<file path="src/rtl/qpsk_demod_if.sv">
// ---------------------------------------------------------------------------
// qpsk_demod_if
// Sample/bit bundle for the QPSK integrate-and-dump demodulator.
//   gate     : sample enable (source -> demod)
//   sync     : realign request, overrides gate (source -> demod)
//   real_in  : signed I sample, 16 bit (source -> demod)
//   imag_in  : signed Q sample, 16 bit (source -> demod)
//   bit1     : recovered I bit (demod -> sink)
//   bit2     : recovered Q bit (demod -> sink)
//   valid    : one-cycle strobe, bits/soft values are new (demod -> sink)
//   re_soft  : signed I symbol sum, ACC_W bit (demod -> sink)
//   im_soft  : signed Q symbol sum, ACC_W bit (demod -> sink)
// master = sample source / bit sink side, slave = the demodulator.
// ---------------------------------------------------------------------------
interface qpsk_demod_if #(
  parameter int ACC_W = 20
);
  logic                    gate;
  logic                    sync;
  logic signed [15:0]      real_in;
  logic signed [15:0]      imag_in;
  logic                    bit1;
  logic                    bit2;
  logic                    valid;
  logic signed [ACC_W-1:0] re_soft;
  logic signed [ACC_W-1:0] im_soft;

  modport master (
    output gate, sync, real_in, imag_in,
    input  bit1, bit2, valid, re_soft, im_soft
  );

  modport slave (
    input  gate, sync, real_in, imag_in,
    output bit1, bit2, valid, re_soft, im_soft
  );
endinterface

</file>
<file path="src/rtl/qpsk_demod.sv">
// ---------------------------------------------------------------------------
// qpsk_demod
// Receive-side QPSK demodulator: integrate-and-dump matched filter over OSR
// gated I/Q samples, hard slicing to (bit1, bit2) plus soft sums, with a
// one-cycle valid strobe per symbol. After reset or sync the first SKIP gated
// samples are discarded to absorb the transmit pipeline latency.
// Ports:
//   clk  : system clock
//   rst  : asynchronous reset, active-high
//   bus  : qpsk_demod_if.slave (gate, sync, real_in, imag_in in;
//          bit1, bit2, valid, re_soft, im_soft out)
// ---------------------------------------------------------------------------
module qpsk_demod #(
  parameter int OSR   = 8,
  parameter int SKIP  = 70,
  parameter int ACC_W = 20
) (
  input  logic          clk,
  input  logic          rst,
  qpsk_demod_if.slave   bus
);

  localparam int PH_W   = (OSR > 1) ? $clog2(OSR) : 1;
  localparam int SKIP_W = (SKIP > 2) ? $clog2(SKIP) : 1;
  localparam logic [PH_W-1:0]   PH_LAST   = PH_W'(OSR - 1);
  localparam logic [SKIP_W-1:0] SKIP_LAST = SKIP_W'((SKIP > 0) ? SKIP - 1 : 0);

  typedef enum logic {ALIGN, RUN} state_t;

  state_t                  r_state;
  state_t                  w_state_nxt;
  logic [SKIP_W-1:0]       r_skip_cnt;
  logic [PH_W-1:0]         r_phase;
  logic signed [ACC_W-1:0] r_acc_re;
  logic signed [ACC_W-1:0] r_acc_im;
  logic signed [ACC_W-1:0] r_re_soft;
  logic signed [ACC_W-1:0] r_im_soft;
  logic                    r_bit1;
  logic                    r_bit2;
  logic                    r_valid;

  logic                    w_accept;
  logic                    w_dump;
  logic signed [ACC_W-1:0] w_sum_re;
  logic signed [ACC_W-1:0] w_sum_im;

  function automatic logic signed [ACC_W-1:0] sext16(input logic signed [15:0] x);
    return {{(ACC_W-16){x[15]}}, x};
  endfunction

  // Slicer: negative sum -> 1; an exact zero decides as 0.
  function automatic logic slice(input logic signed [ACC_W-1:0] s);
    return s[ACC_W-1];
  endfunction

  // Accumulate / slice stage: combinational sum of the running total and the
  // current sample, plus FSM next-state.
  always_comb begin
    w_state_nxt = r_state;
    w_accept    = 1'b0;
    w_dump      = 1'b0;
    w_sum_re    = r_acc_re + sext16(bus.real_in);
    w_sum_im    = r_acc_im + sext16(bus.imag_in);
    if (bus.sync) begin
      w_state_nxt = ALIGN;
    end else begin
      case (r_state)
        ALIGN: begin
          // SKIP=0 leaves ALIGN on the first clock regardless of gate.
          if (SKIP == 0)
            w_state_nxt = RUN;
          else if (bus.gate && (r_skip_cnt == SKIP_LAST))
            w_state_nxt = RUN;
        end
        RUN: begin
          w_accept = bus.gate;
          w_dump   = bus.gate && (r_phase == PH_LAST);
        end
        default: w_state_nxt = ALIGN;
      endcase
    end
  end

  always_ff @(posedge clk or posedge rst) begin
    if (rst) r_state <= ALIGN;
    else     r_state <= w_state_nxt;
  end

  // Register stage: counters, accumulators and the dumped symbol outputs.
  always_ff @(posedge clk or posedge rst) begin
    if (rst) begin
      r_skip_cnt <= '0;
      r_phase    <= '0;
      r_acc_re   <= '0;
      r_acc_im   <= '0;
      r_re_soft  <= '0;
      r_im_soft  <= '0;
      r_bit1     <= 1'b0;
      r_bit2     <= 1'b0;
      r_valid    <= 1'b0;
    end else if (bus.sync) begin
      // Realign: drop any partial symbol, keep the last decided outputs.
      r_skip_cnt <= '0;
      r_phase    <= '0;
      r_acc_re   <= '0;
      r_acc_im   <= '0;
      r_valid    <= 1'b0;
    end else begin
      r_valid <= w_dump;
      if (r_state == ALIGN && bus.gate) begin
        if (w_state_nxt == RUN) r_skip_cnt <= '0;
        else                    r_skip_cnt <= r_skip_cnt + SKIP_W'(1);
      end
      if (w_dump) begin
        r_re_soft <= w_sum_re;
        r_im_soft <= w_sum_im;
        r_bit1    <= slice(w_sum_re);
        r_bit2    <= slice(w_sum_im);
        r_acc_re  <= '0;
        r_acc_im  <= '0;
        r_phase   <= '0;
      end else if (w_accept) begin
        r_acc_re  <= w_sum_re;
        r_acc_im  <= w_sum_im;
        r_phase   <= r_phase + PH_W'(1);
      end
    end
  end

  assign bus.bit1    = r_bit1;
  assign bus.bit2    = r_bit2;
  assign bus.valid   = r_valid;
  assign bus.re_soft = r_re_soft;
  assign bus.im_soft = r_im_soft;

endmodule
</file>
<file path="src/flat_wrapper.sv">
// flat-port wrapper written by rule: the top's interface ports become plain ports
module qpsk_demod_flat 
#(
  parameter int OSR   = 8,
  parameter int SKIP  = 70,
  parameter int ACC_W = 20
)
  (clk, rst, bus_gate, bus_sync, bus_real_in, bus_imag_in, bus_bit1, bus_bit2, bus_valid, bus_re_soft, bus_im_soft);
  qpsk_demod_if #(.ACC_W(ACC_W)) bus_i ();
  input  logic clk;
  input  logic rst;
  input wire logic [$bits(bus_i.gate)-1:0] bus_gate;
  input wire logic [$bits(bus_i.sync)-1:0] bus_sync;
  input wire logic [$bits(bus_i.real_in)-1:0] bus_real_in;
  input wire logic [$bits(bus_i.imag_in)-1:0] bus_imag_in;
  output wire logic [$bits(bus_i.bit1)-1:0] bus_bit1;
  output wire logic [$bits(bus_i.bit2)-1:0] bus_bit2;
  output wire logic [$bits(bus_i.valid)-1:0] bus_valid;
  output wire logic [$bits(bus_i.re_soft)-1:0] bus_re_soft;
  output wire logic [$bits(bus_i.im_soft)-1:0] bus_im_soft;
  assign bus_i.gate = bus_gate;
  assign bus_i.sync = bus_sync;
  assign bus_i.real_in = bus_real_in;
  assign bus_i.imag_in = bus_imag_in;
  assign bus_bit1 = bus_i.bit1;
  assign bus_bit2 = bus_i.bit2;
  assign bus_valid = bus_i.valid;
  assign bus_re_soft = bus_i.re_soft;
  assign bus_im_soft = bus_i.im_soft;
  qpsk_demod #(.OSR(OSR), .SKIP(SKIP), .ACC_W(ACC_W)) u_core (.clk(clk), .rst(rst), .bus(bus_i));
endmodule
</file>
<file path="config.mk">
export PLATFORM = asap7
export DESIGN_NAME = qpsk_demod_flat
export DESIGN_NICKNAME = d
export VERILOG_FILES = /design/src/rtl/qpsk_demod_if.sv /design/src/rtl/qpsk_demod.sv /design/src/flat_wrapper.sv
export SDC_FILE = /design/constraint.sdc
export NUM_CORES = 1
export LEC_CHECK = 0
export ABC_AREA = 1
export BUFFER_PORTS_ARGS = -buffer_cell BUFx2_ASAP7_75t_R
export CAP_MARGIN = 25
export CORE_MARGIN = 1
export CORE_UTILIZATION = 54
export CORNER = TC
export DETAILED_ROUTE_END_ITERATION = 16
export MAX_ROUTING_LAYER = M5
export PLACE_DENSITY = 0.89
export SETUP_SLACK_MARGIN = 20.0
export SLEW_MARGIN = 20
export SYNTH_ARGS = -nofsm -noshare
export SYNTH_HDL_FRONTEND = slang
export SYNTH_SLANG_ARGS = --single-unit
</file>
<file path="constraint.sdc">
# times in ps, capacitances in fF
create_clock -name clk -period 315 [get_ports clk]
set_clock_uncertainty 10 [all_clocks]
set_input_delay 47.25 -clock clk [delete_from_list [all_inputs] [get_ports clk]]
set_output_delay 47.25 -clock clk [all_outputs]
set_load 5 [all_outputs]
</file>
<file path="asap7_excerpts/config.mk">
# From asap7/config.mk (excerpt)
# A value set with ?= is a default, which the design's own settings replace.
export DONT_USE_CELLS          = *x1p*_ASAP7* *xp*_ASAP7*
export DONT_USE_CELLS          += SDF* ICG*
export IO_PLACER_H             ?= M4
export IO_PLACER_V             ?= M5
export MIN_ROUTING_LAYER       ?= M2
export MIN_CLK_ROUTING_LAYER   ?= M4
export MAX_ROUTING_LAYER       ?= M7
</file>
<file path="asap7_excerpts/tech.lef">
# From asap7/lef/asap7_tech_1x_201209.lef (excerpt)
LAYER M1
  TYPE ROUTING ;
  DIRECTION VERTICAL ;
  PITCH 0.036 ;
  WIDTH 0.018 ;
END M1
LAYER M2
  TYPE ROUTING ;
  DIRECTION HORIZONTAL ;
  WIDTH 0.018 ;
  PITCH 0.045 0.036 ;
END M2
LAYER M3
  TYPE ROUTING ;
  DIRECTION VERTICAL ;
  PITCH 0.036 ;
  WIDTH 0.018 ;
END M3
LAYER M4
  TYPE ROUTING ;
  DIRECTION HORIZONTAL ;
  PITCH 0.048 ;
  WIDTH 0.024 ;
END M4
LAYER M5
  TYPE ROUTING ;
  DIRECTION VERTICAL ;
  PITCH 0.048 ;
  WIDTH 0.024 ;
END M5
LAYER M6
  TYPE ROUTING ;
  DIRECTION HORIZONTAL ;
  PITCH 0.064 ;
  WIDTH 0.032 ;
END M6
LAYER M7
  TYPE ROUTING ;
  DIRECTION VERTICAL ;
  PITCH 0.064 ;
  WIDTH 0.032 ;
  TYPE ROUTING ;
  DIRECTION VERTICAL ;
END M7
# From asap7/lef/asap7sc7p5t_28_R_1x_220121a.lef (excerpt)
SITE asap7sc7p5t
  CLASS CORE ;
  SIZE 0.054 BY 0.270 ;
END asap7sc7p5t
</file>
<file path="asap7_excerpts/setRC.tcl">
# From asap7/setRC.tcl (excerpt)
# Resistance in kohm and capacitance in fF, per um of wire. Final timing uses extracted values instead.
set_layer_rc -layer M2 -resistance 4.62311E-02 -capacitance 1.84542E-01
set_layer_rc -layer M3 -resistance 3.63251E-02 -capacitance 1.53955E-01
set_layer_rc -layer M4 -resistance 2.03083E-02 -capacitance 1.89434E-01
set_layer_rc -layer M5 -resistance 1.93005E-02 -capacitance 1.71593E-01
set_layer_rc -layer M6 -resistance 1.18619E-02 -capacitance 1.76146E-01
set_layer_rc -layer M7 -resistance 1.25311E-02 -capacitance 1.47030E-01
set_wire_rc -signal -resistance 3.23151E-02 -capacitance 1.73323E-01
set_wire_rc -clock -resistance 5.13971E-02 -capacitance 1.44549E-01
</file>
<file path="asap7_excerpts/cells.lib">
/* Excerpt of the cell library that the flow read, with its values unchanged. It holds, for a
   selection of cell families, the type with the most instances after synthesis of the first run.
   Some cells of the worst setup path after synthesis of the first run are included. Delay tables
   are given for some arcs of that path. All files have the units and conditions of the first. Other
   cells, attributes and tables are omitted. */
/* asap7/lib/NLDM/asap7sc7p5t_INVBUF_RVT_TT_nldm_220122.lib.gz */
library (asap7sc7p5t_INVBUF_RVT_TT_nldm_211120) {
  delay_model : table_lookup;
  capacitive_load_unit (1,ff);
  leakage_power_unit : "1pW";
  time_unit : "1ps";
  voltage_unit : "1V";
  nom_temperature : 25;
  nom_voltage : 0.7;
  operating_conditions (PVT_0P7V_25C) {
    process : 1;
    temperature : 25;
    voltage : 0.7;
  }
  cell (INVx1_ASAP7_75t_R) {
    area : 0.04374;
    leakage_power () {
      value : 51.1588;
    }
    pin (Y) {
      direction : output;
      function : "!A";
    }
    pin (A) {
      direction : input;
      capacitance : 0.619928;
    }
  }
}
/* asap7/lib/NLDM/asap7sc7p5t_OA_RVT_TT_nldm_211120.lib.gz */
library (asap7sc7p5t_OA_RVT_TT_nldm_211120) {
  lu_table_template (delay_template_7x7_x1) {
    variable_1 : input_net_transition;
    variable_2 : total_output_net_capacitance;
  }
  cell (OAI21x1_ASAP7_75t_R) {
    area : 0.11664;
    pin (Y) {
      direction : output;
      function : "(!A1 * !A2) + (!B)";
      timing () {
        related_pin : "A2";
        timing_sense : negative_unate;
        timing_type : combinational;
        cell_rise (delay_template_7x7_x1) {
          index_1 ("5, 10, 20, 40, 80, 160, 320");
          index_2 ("0.72, 1.44, 2.88, 5.76, 11.52, 23.04, 46.08");
          values ( \
            "10.3322, 13.1683, 18.7966, 29.9517, 52.2451, 96.7766, 185.788", \
            "11.6909, 14.5349, 20.1832, 31.3675, 53.6559, 98.1501, 187.188", \
            "14.1583, 17.2087, 22.8561, 34.0502, 56.3046, 100.952, 189.98", \
            "17.7709, 21.4119, 27.9083, 39.3948, 61.8334, 106.403, 195.057", \
            "22.9054, 27.3503, 35.5232, 49.1045, 72.5953, 117.166, 206.036", \
            "29.9966, 36.0839, 46.4939, 63.1631, 91.4179, 138.746, 228.205", \
            "40.5997, 48.6266, 61.9226, 83.4973, 119.041, 175.968, 270.975" \
          );
        }
      }
    }
    pin (A1) {
      direction : input;
      capacitance : 1.1124;
    }
    pin (A2) {
      direction : input;
      capacitance : 0.952497;
    }
    pin (B) {
      direction : input;
      capacitance : 1.25069;
    }
  }
}
/* asap7/lib/NLDM/asap7sc7p5t_SEQ_RVT_TT_nldm_220123.lib */
library (asap7sc7p5t_SEQ_RVT_TT_nldm_220123) {
  cell (DFFASRHQNx1_ASAP7_75t_R) {
    area : 0.37908;
    leakage_power () {
      value : 288.555;
    }
    pin (QN) {
      direction : output;
      function : "IQN";
    }
    pin (CLK) {
      direction : input;
      capacitance : 0.462899;
    }
    pin (D) {
      direction : input;
      capacitance : 0.561679;
    }
    pin (RESETN) {
      direction : input;
      capacitance : 0.73979;
    }
    pin (SETN) {
      direction : input;
      capacitance : 1.07945;
    }
    ff (IQN,IQNN) {
      clear : "!SETN";
      clocked_on : "CLK";
      next_state : "!D";
      preset : "!RESETN";
    }
  }
}
/* asap7/lib/NLDM/asap7sc7p5t_SIMPLE_RVT_TT_nldm_211120.lib.gz */
library (asap7sc7p5t_SIMPLE_RVT_TT_nldm_211120) {
  lu_table_template (delay_template_7x7_x1) {
    variable_1 : input_net_transition;
    variable_2 : total_output_net_capacitance;
  }
  cell (NAND2x1_ASAP7_75t_R) {
    area : 0.08748;
    pin (Y) {
      direction : output;
      function : "(!A) + (!B)";
      timing () {
        related_pin : "B";
        timing_sense : negative_unate;
        timing_type : combinational;
        cell_rise (delay_template_7x7_x1) {
          index_1 ("5, 10, 20, 40, 80, 160, 320");
          index_2 ("0.72, 1.44, 2.88, 5.76, 11.52, 23.04, 46.08");
          values ( \
            "8.419, 11.4826, 17.3441, 28.825, 51.5979, 97.0323, 187.847", \
            "10.162, 13.1686, 19.0423, 30.5922, 53.3917, 98.8044, 189.635", \
            "13.3084, 16.7799, 22.6515, 34.1504, 57.0868, 102.469, 193.251", \
            "17.7759, 22.5123, 29.8862, 41.8162, 64.6018, 110.272, 200.694", \
            "24.1527, 30.6965, 40.686, 55.8825, 79.3889, 124.63, 215.237", \
            "33.4962, 42.2914, 56.0224, 77.1194, 108.249, 155.287, 246.146", \
            "47.5216, 58.9688, 78.0247, 106.629, 149.89, 212.137, 307.112" \
          );
        }
      }
    }
    pin (A) {
      direction : input;
      capacitance : 0.990183;
    }
    pin (B) {
      direction : input;
      capacitance : 0.990331;
    }
  }
  cell (NOR2x1_ASAP7_75t_R) {
    area : 0.08748;
    leakage_power () {
      value : 82.0628;
    }
    pin (Y) {
      direction : output;
      function : "(!A * !B)";
    }
    pin (A) {
      direction : input;
      capacitance : 1.00136;
    }
    pin (B) {
      direction : input;
      capacitance : 1.01718;
    }
  }
}
</file>
Cells and area after synthesis of the first run, for the excerpt's cell types
Cells by type
  INVx1: number 154, area of all instances 6.736 um2
  DFFASRHQNx1: number 92, area of all instances 34.875 um2
  NOR2x1: number 88, area of all instances 7.698 um2
  NAND2x1: number 67, area of all instances 5.861 um2
  OAI21x1: number 57, area of all instances 6.648 um2
  types not in the excerpt (31): number 296, area of all instances 35.619 um2
  all cells: number 754, area of all instances 97.438 um2

Slew, load and delay along the worst setup path after synthesis of the first run
Ideal clock, no wire load.
Launch
  path kind: reg2reg
  launch clock arrival: 0.0 ps
Arcs
  DFFASRHQNx1: pins CLK->QN, transitions rise->rise, slew at the input 0.0 ps, fanout 4, load capacitance 3.76 fF, cell delay 67.6 ps, output arrival 67.6 ps
  NOR2x1: pins A->Y, transitions rise->fall, slew at the input 46.6 ps, fanout 1, load capacitance 1.49 fF, cell delay 23.5 ps, output arrival 91.0 ps
  FAx1: pins CI->CON, transitions fall->rise, slew at the input 24.0 ps, fanout 3, load capacitance 3.11 fF, cell delay 43.6 ps, output arrival 134.6 ps
  NOR2x1: pins A->Y, transitions rise->fall, slew at the input 73.2 ps, fanout 1, load capacitance 0.95 fF, cell delay 24.9 ps, output arrival 159.6 ps
  OAI21x1: pins A2->Y, transitions fall->rise, slew at the input 25.2 ps, fanout 2, load capacitance 1.95 fF, cell delay 20.4 ps, output arrival 179.9 ps
  OAI21x1: pins A1->Y, transitions rise->fall, slew at the input 26.6 ps, fanout 2, load capacitance 1.91 fF, cell delay 15.6 ps, output arrival 195.5 ps
  NAND2x1: pins B->Y, transitions fall->rise, slew at the input 19.6 ps, fanout 2, load capacitance 1.94 fF, cell delay 18.7 ps, output arrival 214.2 ps
  OAI21x1: pins A2->Y, transitions rise->fall, slew at the input 23.8 ps, fanout 1, load capacitance 0.92 fF, cell delay 12.4 ps, output arrival 226.5 ps
  XOR2x2: pins A->Y, transitions fall->fall, slew at the input 13.6 ps, fanout 2, load capacitance 1.91 fF, cell delay 29.9 ps, output arrival 256.5 ps
  OAI21x1: pins A2->Y, transitions fall->rise, slew at the input 13.5 ps, fanout 1, load capacitance 0.56 fF, cell delay 11.9 ps, output arrival 268.4 ps
At the end point
  data arrival time: 268.4 ps
  data required time: 278.0 ps
  path slack: 9.7 ps

==> results of run 1 <==
[Yosys cell counts]
library cell | count | area, um2
AND3x1 | 18 | 1.57
AO22x1 | 4 | 0.525
OAI22x1 | 10 | 1.46
MAJx2 | 4 | 0.525
NAND2x2 | 3 | 0.437
FAx1 | 2 | 0.408
AND2x2 | 13 | 1.14
INVx2 | 6 | 0.350
XOR2x1 | 1 | 0.175
AND5x1 | 1 | 0.117
NOR2x1 | 88 | 7.70
NAND3x1 | 2 | 0.321
AND4x1 | 1 | 0.102
DFFASRHQNx1 | 92 | 34.9
XNOR2x2 | 16 | 2.57
AO21x2 | 1 | 0.102
AO22x2 | 3 | 0.437
AO21x1 | 36 | 3.15
BUFx3 | 6 | 0.525
NOR3x1 | 2 | 0.321
OR3x1 | 10 | 0.875
NOR2x2 | 4 | 0.583
OAI21x1 | 57 | 6.65
NAND2x1 | 67 | 5.86
BUFx6f | 2 | 0.292
AOI22x1 | 2 | 0.292
XOR2x2 | 57 | 9.14
INVx1 | 154 | 6.74
TIEHIx1 | 1 | 0.0437
BUFx2 | 12 | 0.875
BUFx4f | 1 | 0.117
AO32x1 | 11 | 1.28
OR2x2 | 3 | 0.262
OA21x2 | 5 | 0.510
XNOR2x1 | 4 | 0.700
AOI21x1 | 55 | 6.42
[sequential cells by signal, indices dropped and copies added, names as in the netlist]
signal              count
u_core.bus.im_soft     20
u_core.r_acc_re        20
u_core.r_skip_cnt       7
u_core.r_state          1
u_core.r_acc_im        20
u_core.bus.re_soft     20
u_core.bus.valid        1
u_core.r_phase          3
[power by group through the flow]
stage                     Combinational, mW  Sequential [mW]  Clock (mW)
after global placement                0.119            0.228           0
after detailed placement              0.121            0.228           0
after CTS                             0.122            0.221       0.206
after global routing                  0.132            0.221       0.216
after floorplan                      0.0961            0.228           0
final                                 0.125            0.221       0.205
[path summary, 6_finish.rpt]
| path | start | to | depth (start not counted) |
|---|---|---|---|
| setup / recovery | u_core.r_acc_re[0]$_DFFE_PP0P_ | u_core.r_acc_re[18]$_DFFE_PP0P_ | 9 |
| hold / removal | rst | u_core.bus.re_soft[17]$_DFFE_PP0P_ | 3 |
| setup reg to reg | u_core.r_acc_re[0]$_DFFE_PP0P_ | u_core.r_acc_re[18]$_DFFE_PP0P_ | 9 |
| hold reg to reg | u_core.r_acc_im[12]$_DFFE_PP0P_ | u_core.r_acc_im[12]$_DFFE_PP0P_ | 1 |
| max in group asynchronous | rst | u_core.r_acc_im[7]$_DFFE_PP0P_ | 4 |
| min in group clk | bus_sync | u_core.r_state$_DFF_PP0_ | 3 |
[cells by family after synthesis]
family                   share of synthesized area, %
AND/OR/NAND/NOR                                  19.8
AO/OA/AOI/OAI                                    21.4
buffers and inverters                            9.13
flip-flops                                       35.8
XOR/XNOR                                         12.9
adder cells (fa/ha/maj)                         0.958
other                                          0.0449
[layout by cell type, fill, tap and decap left out, types with 36 or more instances in the layout]
cell | Yosys | routed
INVx1 | 154 | 148
DFFASRHQNx1 | 92 | 92
TIEHIx1 | 1 | 92
NOR2x1 | 88 | 87
BUFx2 | 12 | 79
NAND2x1 | 67 | 65
XOR2x2 | 57 | 57
OAI21x1 | 57 | 57
AOI21x1 | 55 | 55
BUFx3 | 6 | 42
AO21x1 | 36 | 36
[what timing repair did]
item,in CTS,in global routing
gates resized for setup,2,9
endpoints found under the setup margin,23,51
pin swaps,15,28
hold endpoints to repair,35,0
setup buffers,11,14
hold buffers,1,0
[routing by layer]
| metal | part of all wire (%) | GRT usage, % | vias up |
|---|---|---|---|
| M1 | - | - | 2657 |
| M6 | 0 | - | 0 |
| M7 | 0 | - | - |
| M3 | 50 | 19.4 | 426 |
| M5 | 2.7 | 2.56 | 0 |
| M2 | 37 | 22.7 | 3802 |
| M4 | 9.9 | 2.04 | 50 |
[layout make-up]
class / instances / area (um2) / area share [%]
clock buffers: 11 / 1.27 / 1.11
clock inverters: 5 / 0.423 / 0.369
multi-input cells: 480 / 53.8 / 47.0
inverters: 160 / 7.20 / 6.29
well taps: 98 / 2.86 / 2.50
repair buffers: 125 / 10.0 / 8.77
flip-flops and latches: 92 / 34.9 / 30.5
tie cells: 92 / 4.02 / 3.51
[worst min-delay path, cell delays in order]
cell and delay [ps]:
BUFx2 15, BUFx2 19, INVx3 42
==> impl_results.md, run 1 <==
* Status: completed
* Starting Density at 55.0%
* Share of layout cells above drive strength 1 at a little over a quarter
* Root Buffer: BUFx4
* CTS tree: built
* Int Pwr at about 0.35 mW
* Finished Cell Area at between 100 and 150 um2
* Largest stage delay, worst path at 67 ps
* Max clock buf depth at 2
* Pwr/cell area at between 4000 and 5000 nW/um2
* Worst slew pin tran at 123 ps
* Fillers at 891
* Gr ovfl total at 0
* DP Worst Slack at -10.3 ps
* First-pass GRT wire length at 3030 um
* # nets final at between 900 and 1000
* Crit path cell chain: NOR2x1, FAx1, BUFx3, NOR3x1, OAI21x1, OAI21x1, AOI21x1, XOR2x2, OAI21x1
* Post-route setup slack at 13.3 ps
* Clock share of power at a little under two fifths
* Core area at between 150 and 200 um2
* Register bit total from synthesis at 92
* WHS at 8.85 ps
* Finished Core Util at 64.6%
* Routed length on M2 at a little under 700 um
* Crit-path slowest cell: DFFASRHQNx1
* Final setup fails at 0
* Row count at 49
* Critical path launch point type: register
* Dpl cell area at approximately 110 um2
* RSZ-0062 raised after global routing: true
* Minimum clock period at 302 ps
* Comb pwr share at 22.7%
* WL M3 at 926 um
* Max Cap Viol at 0
* Largest net degree at the start of global routing at 38
* Max Fclk at 3310 MHz
* Post-DP HPWL at 1430 um
* Routed wl M4 at 183 um
* NetSw at ~0.2 mW
* Number of global-route vias before repair at 6396
* Area grow syn2layout at 17.5%
* Slew Viols, Final at 0
* Distinct cells, synth at 36
* Reg power frac at 40.1%
* WP data arrival at 339 ps
* Final Hold Fails at 0
* CTS H-Tree Depth at 3
* Yosys Warn Count at 1
* RePlAce Congestion at 0.613
* Vias at 6935
* Critical path data required time at 352 ps
* CTS Buf Count at 9
* Lkg Pwr at 92.1 nW
* Die area at 238 um2
* Post-Syn Area at approximately 97 um2
* # DRC at 0
* Worst setup path category: reg2reg
* Vias/cell at 6.52
* Diode count at 0
* Clock transition at path regs at 30 ps
* Ports at 79
* Worst skew pair latency at 68 ps
* Setup slack, reg-to-reg at approximately 13 ps
* Sum of negative setup slack at 0 ps
* GRT Overall Usage at 12.5%
* Critical path peak fanout at 3
* Die width at 15.4 um
* DR pass1 iterations at 4
* Antenna viol nets, final at 0
* Iter 0 DRT Violations at 90
* WL/cell at 1.74 um
* Die Span Y at 15.4 um
* Hold Path Class: in2async
* Crit. End Element: register
* Worst VDD drop at 0.00263 V
* Avg Cell Area, Syn at about 0.13 um2
* Post-layout power at 0.552 mW
* CP delay by family, top: compound AO/OA/AOI/OAI gates
* Final period utilization at 95.8%
* Register area share after synthesis at 35.8%
* Number of clock sinks at 92
* Most used cell, CP: OAI21x1
* # placed instances at 1021
* Sw Share at 37.3%
* Routed Wire Length at 1850 um
* Port buffer count at 78
* Non-filler cells, final at 1063
* CP bufs+invs at 1
* Max transition margin at 61.5%
* Synth Instances at approximately 750
(Power assumes the default switching activity.)
==> run 2, diff against run 1 <==
- CORE_ASPECT_RATIO: unset -> 0.8
==> run 2 against run 1 <==
  * First-iteration DRC count up 39%
  * Flip-flop and latch count unchanged
  * Total power down 1.9%
  * Sequential share of layout area down 0.054 points
  * Combinational power about the same
  * Highest routed layer unchanged
==> impl_results.md, run 2 (synthesis gave the netlist of run 1 again) <==
* Lkg Pwr at 93.2 nW
* RePlAce Congestion at roughly 0.64
* Gr ovfl total at 0
* GRT Overall Usage at between 10% and 20%
* Max Cap Viol at 0
* WL M3 at 861 um
* Iter 0 DRT Violations at 125
* WL/cell at ~1.7 um
* DR pass1 iterations at 4
* Max transition margin at 64.3%
* Crit path cell chain: NOR2x1, FAx1, INVx1, NAND2x1, AOI21x1, NAND2x1, AOI21x1, NOR2x1, XNOR2x1, OAI22x1
* Share of layout cells above drive strength 1 at between 20 and 30%
* NetSw at 0.198 mW
* Worst setup path category: reg2reg
* Final setup fails at 0
* CTS tree: built
* Critical path launch point type: register
* Diode count at 0
* Ports at 79
* Finished Cell Area at 115 um2
* Most frequent cells in the layout: 150 x INVx1, 92 x DFFASRHQNx1, 92 x TIEHIx1, 87 x NOR2x1, 82 x BUFx2
* Critical path peak fanout at 2
* # DRC at 0
* Worst VDD drop at roughly 0.0022 V
* Most common cell after layout, fill and taps aside: INVx1
* Area grow syn2layout at 17.7%
* Non-filler cells, final at 1059
* WP data arrival at 333 ps
* Vias at a little under 7000
* Fillers at 919
* Port buffer count at 78
* Worst R2R Start: u_core.r_acc_im[0]$_DFFE_PP0P_
* Worst skew pair latency at 68 ps
* # nets final at 1004
* CP bufs+invs at 1
* R2R Path End: u_core.r_acc_im[12]$_DFFE_PP0P_
* Int Pwr at 0.343 mW
* Worst R2R Path Depth at 10
* Max clock buf depth at 2
* Routed length on M2 at 702 um
* Dpl cell area at 110 um2
* Launch point of the worst path: u_core.r_acc_im[0]$_DFFE_PP0P_
* Clock transition at path regs at 28 ps
* Worst slew pin tran at 114 ps
* Row count at 44
* Routed wl M4 at 196 um
* Clock share of power at 35.9%
* Largest stage delay, worst path at 69 ps
* Comb pwr share at 23.3%
* Setup slack, reg-to-reg at 20 ps
* Vias/cell at 6.39
* Number of global-route vias before repair at 6112
* Routed Wire Length at ~1800 um
* Die Span Y at 14.0 um
* First-pass GRT wire length at roughly 2900 um
* Die width at 17.0 um
* Critical path data required time at 352 ps
* RSZ-0062 raised after global routing: true
* Worst path depth at 10
* Core area at between 150 and 200 um2
* # placed instances at 1013
* Minimum clock period at approximately 300 ps
* Die area at 238 um2
* Final Hold Fails at 0
* Crit-path slowest cell: DFFASRHQNx1
* Reg power frac at 40.8%
* Final period utilization at 93.7%
* Number of clock sinks at 92
* Largest net degree at the start of global routing at 37
* Crit. End Element: register
* Hold Path Class: in2async
* Status: completed
* CTS Buf Count at 9
* Slew Viols, Final at 0
* Sw Share at 36.5%
* Root Buffer: BUFx4
* Post-DP HPWL at 1430 um
* Antenna viol nets, final at 0
* Pwr/cell area at roughly 4700 nW/um2
* Max Fclk at 3390 MHz
* Starting Density at between 50% and 60%
* CP delay by family, top: simple AND/OR/NAND/NOR gates
* CTS H-Tree Depth at 3
-- run 2: cell count changes in the layout (fill, tap and decap cells not counted), moves of 2 or more --
| cell | before | now |
|---|---|---|
| BUFx6f | 2 | 7 |
| BUFx3 | 42 | 44 |
| INVx1 | 148 | 150 |
| INVx2 | 10 | 8 |
| BUFx2 | 79 | 82 |
| INVx4 | 4 | 0 |
-- run 2: final cells by class --
cell class / count / area, um2 / share of cell area, %
Sequential cell: 92 / 34.9 / 30.4
Tap cell: 88 / 2.57 / 2.24
Multi-Input combinational cell: 480 / 53.7 / 46.9
Inverter: 160 / 7.17 / 6.25
Tie cell: 92 / 4.02 / 3.51
Clock buffer: 13 / 1.31 / 1.14
Clock inverter: 3 / 0.262 / 0.229
Timing Repair Buffer: 131 / 10.7 / 9.37
-- run 2: worst max path at each step --
stage	to
2_1_floorplan	u_core.r_acc_re[16]$_DFFE_PP0P_
3_3_place_gp	u_core.bus.re_soft[12]$_DFFE_PP0P_
3_5_place_dp	u_core.bus.re_soft[12]$_DFFE_PP0P_
4_1_cts	u_core.r_acc_im[12]$_DFFE_PP0P_
5_1_grt	u_core.r_acc_im[16]$_DFFE_PP0P_
6_report	u_core.r_acc_im[12]$_DFFE_PP0P_
-- run 2: per-stage QoR --
step | setup TNS (ps) | hold WS (ps) | utilization, % | power [mW] | worst slack (ps)
2_1_floorplan | 0 | 51.4 | - | 0.324 | 12.3
3_3_place_gp | 0 | 52.7 | 62.0 | 0.347 | 4.35
3_5_place_dp | -9.00 | 54.3 | 62.0 | 0.348 | -2.23
4_1_cts | 0 | 5.86 | 63.4 | 0.540 | 18.5
5_1_grt | 0 | 2.67 | 64.5 | 0.561 | 5.76
6_report | 0 | 4.68 | 64.5 | 0.541 | 19.7
-- run 2: layer usage --
metal  global-route usage [%]  vias to the layer above  part of all wire, %
M5                       2.04                        0                  2.3
M7                          -                        -                    0
M6                          -                        0                    0
M2                       24.1                     3659                   39
M4                       2.55                       46                   11
M3                       17.8                      386                   48
M1                          -                     2671                    -
-- run 2: what timing repair did --
action,4_1_cts,5_1_grt
hold buffers,1,0
gates resized for setup,1,6
setup endpoints to repair,15,46
setup buffers,8,21
hold endpoints to repair,34,0
pin swaps,5,44
-- run 2: worst reg2reg max path, stage by stage (launching register included) --
cell         delay [ps]
DFFASRHQNx1          69
NOR2x1               22
FAx1                 25
INVx1                20
NAND2x1              13
AOI21x1              16
NAND2x1              16
AOI21x1              21
NOR2x1               20
XNOR2x1              29
OAI22x1              16
-- run 2: power by group through the flow --
stage	clock network [mW]	logic [mW]	registers [mW]
final	0.194	0.126	0.221
after global routing	0.207	0.133	0.221
after CTS	0.197	0.122	0.221
after detailed placement	0	0.120	0.228
after global placement	0	0.119	0.228
after floorplan	0	0.0961	0.228
==> run 3, diff against run 2 <==
- CAP_MARGIN: 25 -> 20
- CORE_ASPECT_RATIO: 0.8 -> 1.2
- PLACE_DENSITY: 0.89 -> 0.76
==> run 3 against run 2 <==
  * Register-to-register slack is essentially flat
  * Final cell count is 2.5% higher
  * Sequential power about the same
  * Worst hold slack better by 6.3 ps
  * Non-clock buffer count rose by 8
  * Die area about the same
  * Routed wire length rose by 0.55%
  * Core utilization grew 0.66 points
==> impl_results.md, run 3 (synthesis gave the netlist of run 1 again) <==
* Status: completed
* Max Cap Viol at 0
* Slew Viols, Final at 0
* # DRC at 0
* Worst path depth at 9
* NetSw at 0.192 mW
* Finished Cell Area at ~120 um2
* Share of layout cells above drive strength 1 at 28.6%
* Max Fclk at 3370 MHz
* Core area at 178 um2
* Post-DP HPWL at about 1400 um
* Minimum clock period at 297 ps
* Area grow syn2layout at 19.1%
* Hold Path Class: in2async
* CTS H-Tree Depth at 3
* Final period utilization at 94.1%
* First-pass GRT wire length at about 3000 um
* DP Worst Slack at approximately 2.4 ps
* CTS Buf Count at 9
* Die area at 238 um2
* Worst R2R Path Depth at 9
* Final Hold Fails at 0
* Row count at 54
* Crit path cell chain: XOR2x2, BUFx3, OAI21x1, AOI21x1, OAI21x1, NAND2x1, NAND2x1, XOR2x2, AOI21x1
* Sum of negative setup slack at 0 ps
* WP data arrival at 334 ps
* Worst skew pair latency at 66 ps
* Root Buffer: BUFx4
* WL/cell at ~1.7 um
* CP delay by family, top: XOR/XNOR gates
* Int Pwr at approximately 0.35 mW
* Dpl cell area at 111 um2
* Post-route setup slack at between 15 and 20 ps
* Starting Density at 54.8%
* Worst slew pin tran at 150 ps
* Crit-path slowest cell: DFFASRHQNx1
* Crit path to: u_core.bus.re_soft[12]$_DFFE_PP0P_
* Sw Share at between 30% and 40%
* Post-layout power at 0.539 mW
* Gr ovfl total at 0
* Vias at 6641
* Pwr/cell area at around 4600 nW/um2
* # nets final at 1012
* Max transition margin at 53.3%
* Setup slack, reg-to-reg at approximately 18 ps
* RePlAce Congestion at 0.599
* Largest net degree at the start of global routing at 93
* Worst VDD drop at slightly below 0.002 V
* Max clock buf depth at 2
* Launch point of the worst path: u_core.r_acc_re[5]$_DFFE_PP0P_
* Port buffer count at 78
* RSZ-0062 raised after global routing: true
* Clock share of power at 34.8%
* Reg power frac at 40.8%
* DR pass1 iterations at 4
* Critical path peak fanout at 4
* Lkg Pwr at 94.8 nW
* Most frequent cells in the layout: 148 x INVx1, 92 x DFFASRHQNx1, 92 x TIEHIx1, 86 x NOR2x1, 81 x BUFx2
* Ports at 79
* CP bufs+invs at 1
* Worst setup path category: reg2reg
* Most common cell after layout, fill and taps aside: INVx1
* Largest stage delay, worst path at 71 ps
* Routed Wire Length at 1810 um
* Vias/cell at 6.12
* Iter 0 DRT Violations at 78
* Diode count at 0
* Worst R2R Start: u_core.r_acc_re[5]$_DFFE_PP0P_
* Final setup fails at 0
* GRT Overall Usage at about an eighth
* Critical path launch point type: register
* Finished Core Util at 65.2%
* CTS tree: built
* Die width at 14.3 um
* Number of global-route vias before repair at 6631
* Critical path data required time at 352 ps
* Die Span Y at 16.7 um
* Crit. End Element: register
* Antenna viol nets, final at 0
* R2R Path End: u_core.bus.re_soft[12]$_DFFE_PP0P_
* Number of clock sinks at 92
* Hold Buf Count CTS at 0
* Clock transition at path regs at approximately 26 ps
* Comb pwr share at 24.4%
-- run 3: cell types whose count changed in the layout (fill, tap and decap cells not counted), moves of 2 or more --
cell	previous run	this run
BUFx3	44	54
INVx3	4	2
INVx1	150	148
INVx2	8	10
-- run 3: worst reg2reg max path: stages (launching register included) --
cell         delay [ps]
DFFASRHQNx1          71
XOR2x2               50
BUFx3                23
OAI21x1              10
AOI21x1              17
OAI21x1              17
NAND2x1              23
NAND2x1              13
XOR2x2               31
AOI21x1              13
-- run 3: power groups by stage --
stage / combinational, mW / clock (mW) / sequential [mW]
6_report: 0.131 / 0.188 / 0.220
5_1_grt: 0.138 / 0.203 / 0.220
4_1_cts: 0.127 / 0.192 / 0.220
3_5_place_dp: 0.125 / 0 / 0.227
3_3_place_gp: 0.124 / 0 / 0.227
2_1_floorplan: 0.0961 / 0 / 0.228
-- run 3: how the worst min path moves through the flow --
| stage | from | endpoint | slack [ps] |
|---|---|---|---|
| floorplan | u_core.r_acc_im[5]$_DFFE_PP0P_ | u_core.r_acc_im[5]$_DFFE_PP0P_ | 51 |
| global placement | u_core.r_acc_im[4]$_DFFE_PP0P_ | u_core.r_acc_im[4]$_DFFE_PP0P_ | 53 |
| detailed placement | u_core.r_acc_im[4]$_DFFE_PP0P_ | u_core.r_acc_im[4]$_DFFE_PP0P_ | 54 |
| CTS | rst | u_core.bus.re_soft[0]$_DFFE_PP0P_ | 11 |
| global route | rst | u_core.bus.re_soft[0]$_DFFE_PP0P_ | 9 |
| finish | rst | u_core.bus.re_soft[0]$_DFFE_PP0P_ | 11 |
-- run 3: metal layers --
layer | wire [um] | global-route usage, %
M6 | 0 | -
M4 | 106 | 1.52
M2 | 657 | 20.0
M3 | 985 | 21.4
M7 | 0 | -
M5 | 63 | 3.21
-- run 3: cell type report --
| class | count | area [um2] |
|---|---|---|
| clock buffers | 13 | 1.34 |
| clock inverters | 1 | 0.102 |
| fillers | 1041 | 61.9 |
| inverters | 160 | 7.20 |
| multi-input cells | 480 | 53.9 |
| flip-flops and latches | 92 | 34.9 |
| well taps | 108 | 3.15 |
| tie cells | 92 | 4.02 |
| repair buffers | 139 | 11.4 |
-- run 3: repair_timing --
item	CTS	global route
pin swaps	14	47
setup buffers	11	22
gates resized for setup	2	11
endpoints found under the setup margin	19	53
endpoints found under the hold margin	0	0
-- run 3: through the flow --
| step | hold slack [ps] | instances |
|---|---|---|
| after floorplan | 51.4 | 845 |
| after global placement | 53.3 | 1038 |
| after detailed placement | 53.9 | 1038 |
| after CTS | 11.0 | 1063 |
| after global routing | 9.40 | 1085 |
| final | 10.9 | 1085 |
